===== config.mk =====
export PLATFORM = asap7
export DESIGN_NAME = rr_arbiter_4
export DESIGN_NICKNAME = d
export VERILOG_FILES = /design/src/rtl/rr_arbiter_4.sv
export SDC_FILE = /design/constraint.sdc
export NUM_CORES = 1
export LEC_CHECK = 0
export BUFFER_PORTS_ARGS = -buffer_cell BUFx3_ASAP7_75t_R
export CAP_MARGIN = 20
export CORE_MARGIN = 1.5
export CORE_UTILIZATION = 46
export CORNER = TC
export CTS_CLUSTER_SIZE = 20
export DETAILED_ROUTE_END_ITERATION = 10
export PLACE_DENSITY = 0.8
export SYNTH_ARGS = -nofsm -noshare
export SYNTH_HDL_FRONTEND = slang
export SYNTH_SLANG_ARGS = --single-unit
export TNS_END_PERCENT = 20

===== constraint.sdc =====
# times in ps, capacitances in fF
create_clock -name clk -period 200 [get_ports clk]
set_input_delay 30 -clock clk [delete_from_list [all_inputs] [get_ports clk]]
set_output_delay 30 -clock clk [all_outputs]
set_load 1 [all_outputs]

===== src/rtl/rr_arbiter_4.sv =====
// Four-way round-robin arbiter with registered one-hot grant and a one-cycle turnaround.
// Define RR_ARB_TIMEOUT_EN to revoke a grant after HOLD_MAX cycles and pulse timeout.
module rr_arbiter_4 #(
  parameter int unsigned HOLD_MAX = 8
) (
  input  logic       clk,
  input  logic       rst,
  input  logic [3:0] req,
  input  logic       done,
  output logic [3:0] gnt,
  output logic [1:0] gnt_idx,
  output logic       gnt_valid,
  output logic       timeout
);

  typedef enum logic {StIdle, StGrant} state_e;

  state_e     state_q, state_d;
  logic [3:0] gnt_q, gnt_d;
  logic [1:0] gnt_idx_q, gnt_idx_d;
  logic       gnt_valid_q, gnt_valid_d;
  logic       timeout_q, timeout_d;
  logic [1:0] last_q, last_d;
  logic [7:0] hold_q, hold_d;

  logic       win_found;
  logic [1:0] win_idx;
  logic [1:0] cand;
  logic       rel;
  logic       hold_hit;
  logic       revoke;

  // Search order last+1, last+2, last+3, last; first asserted request wins.
  always_comb begin
    win_found = 1'b0;
    win_idx   = last_q;
    cand      = '0;
    for (int unsigned k = 1; k <= 4; k++) begin
      cand = last_q + 2'(k);
      if (!win_found && req[cand]) begin
        win_found = 1'b1;
        win_idx   = cand;
      end
    end
  end

  assign rel      = (state_q == StGrant) && (done || !req[gnt_idx_q]);
  assign hold_hit = (hold_q == 8'(HOLD_MAX - 1));

`ifdef RR_ARB_TIMEOUT_EN
  // A normal release in the same cycle takes precedence over the timeout.
  assign revoke = (state_q == StGrant) && !rel && hold_hit;
`else
  logic unused_hold;
  assign unused_hold = hold_hit;
  assign revoke      = 1'b0;
`endif

  always_ff @(posedge clk or posedge rst) begin
    if (rst) begin
      state_q     <= StIdle;
      gnt_q       <= '0;
      gnt_idx_q   <= '0;
      gnt_valid_q <= 1'b0;
      timeout_q   <= 1'b0;
      last_q      <= 2'd3;
      hold_q      <= '0;
    end else begin
      state_q     <= state_d;
      gnt_q       <= gnt_d;
      gnt_idx_q   <= gnt_idx_d;
      gnt_valid_q <= gnt_valid_d;
      timeout_q   <= timeout_d;
      last_q      <= last_d;
      hold_q      <= hold_d;
    end
  end

  always_comb begin
    state_d = state_q;
    unique case (state_q)
      StIdle:  if (win_found) state_d = StGrant;
      StGrant: if (rel || revoke) state_d = StIdle;
      default: state_d = StIdle;
    endcase
  end

  always_comb begin
    gnt_d       = '0;
    gnt_idx_d   = gnt_idx_q;
    gnt_valid_d = 1'b0;
    timeout_d   = revoke;
    last_d      = last_q;
    hold_d      = hold_q;
    unique case (state_q)
      StIdle: begin
        if (win_found) begin
          gnt_d       = 4'b0001 << win_idx;
          gnt_idx_d   = win_idx;
          gnt_valid_d = 1'b1;
          last_d      = win_idx;
          hold_d      = '0;
        end
      end
      StGrant: begin
        hold_d = hold_q + 8'd1;
        if (!(rel || revoke)) begin
          gnt_d       = gnt_q;
          gnt_valid_d = 1'b1;
        end
      end
      default: ;
    endcase
  end

  assign gnt       = gnt_q;
  assign gnt_idx   = gnt_idx_q;
  assign gnt_valid = gnt_valid_q;
  assign timeout   = timeout_q;

endmodule


==> metrics.cfg, run 1 <==
[run_status]
outcome = complete, but fails checks
violations = setup timing

[layout]
antenna_cells = 0
fillers = 89
final_cells = 113
register_area_sq_um = 3.41
multi_input_area_sq_um = 3.35
area_growth_pct = 39.1
drive_above_1_share = 0.471
final_nets = 93

[hold_path]
hold_class = input port to asynchronous set/reset pin

[job]
drv_cap = 0

[sta]
slew_headroom = 0.750
setup_slack_ps = -19.1
report.final.slew_viol_count = 0
finalCriticalPeriod_ps = 219
tns_ps = -101
rsz0062_at_grt = yes
post-route-period-util = 1.10
skew_ps = 2.30
report.final.setup_viol = 9
timing_hold_violations_final = 0
fmax_mhz = 4560
tightest_slew_ps = 80.1

[setup_path]
r2r-end = gnt[1]
reg2regPathDepth = 4
critPathTopFamily = flip-flops
critPathBufInv = 0
critPathCaptureType = flip-flop
r2r_slack_ps = -19
cp.arrival_ps = 239
crit_path_start_kind = flip-flop
startpoint = gnt_idx[0]
cpPeakStageDelay_ps = 75
worstSetupPathType = flip-flop to flip-flop
path_max_fanout = 5
crit_end = gnt[1]
r2r_start = gnt_idx[0]
crit_slowest_cell = DFFASRHQNx1
required_ps = 220
cp.depth = 4
critical_path.cell_chain = NAND2x1 -> OA211x2 -> OR4x2 -> OAI22x1

[drt]
vias = 617
drc_errors = 0
ant_nets = 0
drtPass1Iterations = 2
routed_wl_um = 149
via_per_inst = 5.46
drt_iter0_markers = 7
avgRoutedWirePerCell_um = 1.32

[power]
max-vdd-ir-drop_v = 0.00756
power_density_mw_per_mm2 = 32700
power.leakage_nw = 7.18

[yosys]
yosys_warnings = 1
synth_cells = 56
netlist-cell-type-count = 21
netlist_area_sq_um = 7.68
synth_top_area_cell = DFFASRHQNx1
synth_seq_cells = 9
syn_avg_cell_area_sq_um = 0.137
netlist.area_leader.share = 0.444
synth-seq-area-share = 0.444
netlist_top_cells_area = DFFASRHQNx1, OAI22x1, OA21x2

[grt]
grtUsageTotal = 0.0414
grt_pass1_vias = 618
gr-total-overflow = 0
grt_max_degree = 10
grt_pass1_wl_um = 257

[clock_network]
clock_path_buffers = 2
cts_tree = done
htreeDepth = 1
cts_made_buffers = 3
insertion_delay_ps = 39
cts.clk_slew.worst_paths_ps = 18
clock-root-buffer = BUFx2
clock-sinks = 9
cts_setup_buffers = 0
ctsHoldBuffers = 0

[die]
die-area_sq_um = 50.2
start_util = 0.502
io-pin-count = 15
fp-row-count = 14
die_h_um = 7.09
core-area_sq_um = 15.3
die-width_um = 7.09

[placement]
dp.cells = 109
hpwl_um = 129
routabilityCongestion = 0.506
port_buffers = 13

## layout make-up
| type | count | share of cell area |
|---|---|---|
| Clock buffer | 4 | 0.0273 |
| Inverter | 13 | 0.0614 |
| Multi-Input combinational cell | 30 | 0.314 |
| Sequential cell | 9 | 0.319 |
| Tap cell | 28 | 0.0764 |
| Tie cell | 10 | 0.0409 |
| Timing Repair Buffer | 19 | 0.161 |
## routing by layer
layer	GRT usage	wire length (um)	vias up	share of wire
M6	0	0	0	0
M2	0.0774	52	330	0.35
M5	0.0297	13	0	0.087
M1	-	-	231	-
M3	0.0775	71	42	0.48
M7	0	0	-	0
M4	0.0200	12	14	0.081
## worst min-delay path by stage
| stage | slack, ps | cells past startpoint | end |
|---|---|---|---|
| after floorplan | 29 | 1 | gnt[0] |
| after global placement | 48 | 2 | gnt[0] |
| after global routing | 3 | 2 | gnt[0] |
| final | 3 | 2 | gnt_idx[0] |
| after detailed placement | 49 | 2 | gnt[3] |
| after CTS | 4 | 2 | gnt[3] |
## synthesized netlist by cell type
| cell type | instances |
|---|---|
| OAI21x1 | 1 |
| OAI22x1 | 4 |
| OR4x1 | 2 |
| INVx4 | 1 |
| OR2x2 | 1 |
| TIELOx1 | 1 |
| AO21x1 | 3 |
| TIEHIx1 | 1 |
| INVx2 | 1 |
| DFFASRHQNx1 | 9 |
| OA211x2 | 3 |
| OR3x1 | 1 |
| NAND2x1 | 5 |
| INVx1 | 10 |
| AOI21x1 | 1 |
| BUFx2 | 1 |
| AO22x1 | 2 |
| BUFx6f | 1 |
| INVx3 | 1 |
| OA21x2 | 5 |
| NAND2x2 | 2 |
## report_power, final
group,leakage [nW],switching [mW],internal [mW]
Sequential,1.54,0.0272,0.0900
Combinational,5.37,0.0876,0.106
Clock,0.273,0.0188,0.0202
## cells in the final DEF, fill, tap and decap left out
cell type | synthesis | final
OR4x1 | 2 | 1
TIELOx1 | 1 | 1
OA21x2 | 5 | 5
INVx1 | 10 | 10
TIEHIx1 | 1 | 9
INVx3 | 1 | 1
AO22x1 | 2 | 2
OAI22x1 | 4 | 4
AO21x1 | 3 | 1
BUFx6f | 1 | 1
INVx2 | 1 | 1
OR2x2 | 1 | 1
DFFASRHQNx1 | 9 | 9
AO21x2 | 0 | 2
NAND2x1 | 5 | 5
OA211x2 | 3 | 3
BUFx2 | 1 | 4
AOI21x1 | 1 | 1
OR4x2 | 0 | 1
OR3x1 | 1 | 1
OAI21x1 | 1 | 1
INVx4 | 1 | 1
NAND2x2 | 2 | 2
BUFx3 | 0 | 18
## stage by stage
stage / util / setup WS, ps / area [sq um] / total power [mW] / hold slack (ps)
finish: 0.698 / -19.1 / 10.7 / 0.350 / 2.99
global route: 0.698 / -23.3 / 10.7 / 0.364 / 2.87
CTS: 0.698 / -18.1 / 10.7 / 0.351 / 3.78
global placement: 0.676 / -24.6 / 10.4 / 0.308 / 48.3
detailed placement: 0.676 / -27.6 / 10.4 / 0.310 / 48.8
floorplan: - / -19.8 / 8.03 / 0.246 / 28.8
## timing repair
action	in CTS	in global routing
gates resized for setup	3	0
pin swaps	6	0
endpoints found under the setup margin	9	9
## registers in the layout, summed over array words and instances (netlist names)
| register | count |
|---|---|
| last_q | 2 |
| gnt_idx | 2 |
| gnt_valid | 1 |
| gnt | 4 |
## cells by family (layout without fill, tap and decap cells)
family	Yosys count	after routing	share of synthesized area
AO/OA/AOI/OAI	19	19	0.287
buffers and inverters	15	36	0.114
flip-flops	9	9	0.444
other	2	10	0.0114
AND/OR/NAND/NOR	11	11	0.144
(Power assumes the default switching activity.)
==> inputs of run 2 (changes only) <==
Settings changed: CORE_AREA from default to 1 1 5.1 5.3, CORE_MARGIN 1.5 to default, CORE_UTILIZATION 46 to default, DIE_AREA from default to 0 0 6.1 6.3, PLACE_DENSITY 0.8 to 0.78.
Clock period 200 ps to 255 ps, I/O delays scaled along.
==> metrics.cfg, run 2 (same netlist as run 1, synthesis figures left out) <==
[setup_path]
critPathBufInv = 0
critical_path.cell_chain = NAND2x1 -> OA211x2 -> OR4x1 -> OAI22x1
critPathTopFamily = flip-flops
required_ps = 273
r2r_start = gnt_idx[0]
crit_path_start_kind = flip-flop
startpoint = gnt_idx[0]
cp.arrival_ps = 245
crit_slowest_cell = DFFASRHQNx1
critPathCaptureType = flip-flop
path_max_fanout = 5
cpPeakStageDelay_ps = 75
worstSetupPathType = flip-flop to flip-flop

[clock_network]
cts_setup_buffers = 0
post_cts_resized = 0
cts_made_buffers = 3
cts_tree = done
ctsHoldBuffers = 0
clock-root-buffer = BUFx2
cts.clk_slew.worst_paths_ps = 19
insertion_delay_ps = 39
clock_path_buffers = 2
htreeDepth = 1
clock-sinks = 9

[placement]
routabilityCongestion = 0.461
hpwl_um = 111
port_buffers = 13
pre_cts_ws_ps = 28.9

[sta]
report.final.setup_viol = 0
report.final.slew_viol_count = 0
setup_slack_ps = 27.1
tns_ps = 0
slew_headroom = 0.740
hold_slack_ps = 11.8
skew_ps = 2.84
fmax_mhz = 4390
finalCriticalPeriod_ps = 228
rsz0062_at_grt = no
post-route-period-util = 0.894
tightest_slew_ps = 83.1
timing_hold_violations_final = 0

[drt]
routedLengthm2_um = 48
avgRoutedWirePerCell_um = 1.20
drtPass1Iterations = 3
ant_nets = 0
drt_iter0_markers = 9
drc_errors = 0
m3_length_um = 61
routed_wl_um = 132
m4_length_um = 12
vias = 539
via_per_inst = 4.90

[layout]
drive_above_1_share = 0.400
antenna_cells = 0
area_growth_pct = 32.8
final_nets = 88
fillers = 89
mostFrequentLayoutCells = BUFx3, INVx1, DFFASRHQNx1, TIEHIx1
utilization = 0.622
largest_reg_flops = 4
final_common_cell = BUFx3

[grt]
grtUsageTotal = 0.0459
gr-total-overflow = 0
grt_pass1_wl_um = 212
grt_max_degree = 10
use_m2 = 0.0979
use_m4 = 0.0183
grt_pass1_vias = 500
m3_usage = 0.0765
grt_busiest_layer = M2

[die]
start_util = 0.468
die-area_sq_um = 38.4
die_h_um = 6.30
fp-row-count = 15
core-area_sq_um = 16.4
die-width_um = 6.10
io-pin-count = 15

[power]
power.leakage_nw = 6.46
max-vdd-ir-drop_v = 0.00603
power_density_mw_per_mm2 = 25200
total_power_uw = 257

[hold_path]
hold_class = input port to asynchronous set/reset pin

[run_status]
outcome = complete, no violations

[job]
drv_cap = 0

run 2: metal layers:
metal,part of all wire,vias to the layer above
M7,0,-
M6,0,0
M5,0.076,0
M4,0.091,12
M3,0.46,27
M2,0.36,279
M1,-,221
run 2: worst paths after layout:
kind / end / slack (ps) / cells after the start
setup / recovery: gnt[2] / 27 / 4
hold / removal: gnt_valid / 12 / 2
setup reg to reg: gnt[2] / 27 / 4
hold reg to reg: gnt[3] / 57 / 1
max in group asynchronous: last_q[0] / 196 / 2
min in group clk: gnt_valid / 36 / 3
run 2: power by group:
part	total (mW)	internal, mW	switching [mW]
Combinational	0.133	0.0700	0.0635
Sequential	0.0930	0.0706	0.0224
Clock	0.0305	0.0158	0.0147
Total	0.257	0.156	0.101
run 2: cell type report:
| type | instances | area [sq um] | area share |
|---|---|---|---|
| clock buffer | 4 | 0.292 | 0.0286 |
| inverter | 13 | 0.656 | 0.0643 |
| multi-input combinational | 30 | 3.31 | 0.324 |
| sequential | 9 | 3.41 | 0.334 |
| tap | 30 | 0.875 | 0.0857 |
| tie | 10 | 0.437 | 0.0429 |
| timing repair buffer | 14 | 1.22 | 0.120 |
run 2: through the flow:
step	instances	cell area (sq um)
CTS	110	10.2
global route	110	10.2
global placement	106	9.91
finish	110	10.2
detailed placement	106	9.91
floorplan	64	8.03
==> inputs of run 3 (changes only) <==
Settings changed: CELL_PAD_IN_SITES_DETAIL_PLACEMENT from default to 1, CELL_PAD_IN_SITES_GLOBAL_PLACEMENT from default to 2, CORE_AREA 1 1 5.1 5.3 to default, CORE_UTILIZATION from default to 35, DIE_AREA 0 0 6.1 6.3 to default, PLACE_DENSITY 0.78 to 0.88.
==> metrics.cfg, run 3 (same netlist as run 1, synthesis figures left out) <==
[layout]
mostFrequentLayoutCells = BUFx3, INVx1, DFFASRHQNx1, TIEHIx1
area_growth_pct = 34.3
multi_input_area_sq_um = 3.31
final_nets = 88
antenna_cells = 0
final_cells = 114
postLayoutCellArea_sq_um = 10.3
final_common_cell = BUFx3
fillers = 150
drive_above_1_share = 0.400
largest_reg_flops = 4
register_area_sq_um = 3.41

[grt]
grt_pass1_wl_um = 247
grt_pass1_vias = 569
grt_max_degree = 10
grtUsageTotal = 0.0446
gr-total-overflow = 0

[clock_network]
post_cts_resized = 0
cts.clk_slew.worst_paths_ps = 18
clock-sinks = 9
htreeDepth = 1
ctsHoldBuffers = 0
clock-root-buffer = BUFx2
insertion_delay_ps = 38
cts_made_buffers = 3
clock_path_buffers = 2
cts_tree = done
cts_setup_buffers = 0

[run_status]
outcome = complete, no violations

[sta]
post-route-period-util = 0.896
fmax_mhz = 4380
slew_headroom = 0.748
rsz0062_at_grt = no
report.final.slew_viol_count = 0
report.final.setup_viol = 0
tns_ps = 0
finalCriticalPeriod_ps = 228
timing_hold_violations_final = 0
skew_ps = 2.09
tightest_slew_ps = 80.7

[placement]
port_buffers = 13
hpwl_um = 122
routabilityCongestion = 0.461
dp.cells = 110
place_area_sq_um = 10.0

[setup_path]
path_max_fanout = 5
r2r_slack_ps = 27
crit_path_start_kind = flip-flop
r2r_start = gnt_idx[0]
startpoint = gnt_idx[0]
required_ps = 273
cp.arrival_ps = 246
critPathCaptureType = flip-flop
worstSetupPathType = flip-flop to flip-flop

[drt]
ant_nets = 0
via_per_inst = 5.00
drtPass1Iterations = 2
avgRoutedWirePerCell_um = 1.30
m3_length_um = 68
routed_wl_um = 148
m4_length_um = 12
drt_iter0_markers = 1
routedLengthm2_um = 55
drc_errors = 0
vias = 570

[die]
fp-row-count = 17
die-area_sq_um = 44.7
io-pin-count = 15
core-area_sq_um = 21.3
die_h_um = 6.69
die-width_um = 6.69
start_util = 0.360

[power]
max-vdd-ir-drop_v = 0.00731
power_density_mw_per_mm2 = 24900
power.leakage_nw = 6.46

[job]
drv_cap = 0

[hold_path]
hold_class = input port to asynchronous set/reset pin

==> run 3: cell counts in the layout (fill, tap and decap cells not counted) <==
No cell type changed its count.
==> run 3: worst max-delay path, cell delays in order, from the launching register on <==
cell and delay [ps]:
DFFASRHQNx1 74, NAND2x1 13, OA211x2 36, OR4x1 62
OAI22x1 22
==> run 3: area by class of cell <==
| type | instances | area share |
|---|---|---|
| clock buffers | 4 | 0.0282 |
| inverters | 13 | 0.0636 |
| multi-input cells | 30 | 0.321 |
| flip-flops and latches | 9 | 0.331 |
| well taps | 34 | 0.0960 |
| tie cells | 10 | 0.0424 |
| repair buffers | 14 | 0.119 |
==> run 3: path summary, 6_finish.rpt <==
check / endpoint / cells after the start
setup / recovery: gnt[3] / 4
hold / removal: gnt[2] / 2
setup reg to reg: gnt[3] / 4
hold reg to reg: gnt[2] / 1
max in group asynchronous: last_q[0] / 2
min in group clk: gnt_valid / 3
==> run 3: through the flow <==
stage	total power, mW	hold slack (ps)	setup WS (ps)	utilization
2_1_floorplan	0.193	37.0	31.6	-
3_5_place_dp	0.230	57.4	28.0	0.471
5_1_grt	0.269	11.6	19.1	0.484
6_report	0.257	12.0	26.6	0.484
4_1_cts	0.260	12.7	27.9	0.484
3_3_place_gp	0.229	57.5	30.1	0.471
==> run 3: layer usage <==
metal	up-vias	part of all wire	track usage
M6	0	0	0
M2	307	0.37	0.0907
M5	0	0.074	0.0308
M4	14	0.081	0.0155
M1	221	-	-
M3	28	0.46	0.0834
M7	-	0	0
==> run 3: power breakdown <==
part           switching, mW  internal [mW]
logic                 0.0642         0.0700
clock network         0.0143         0.0158
registers             0.0222         0.0706
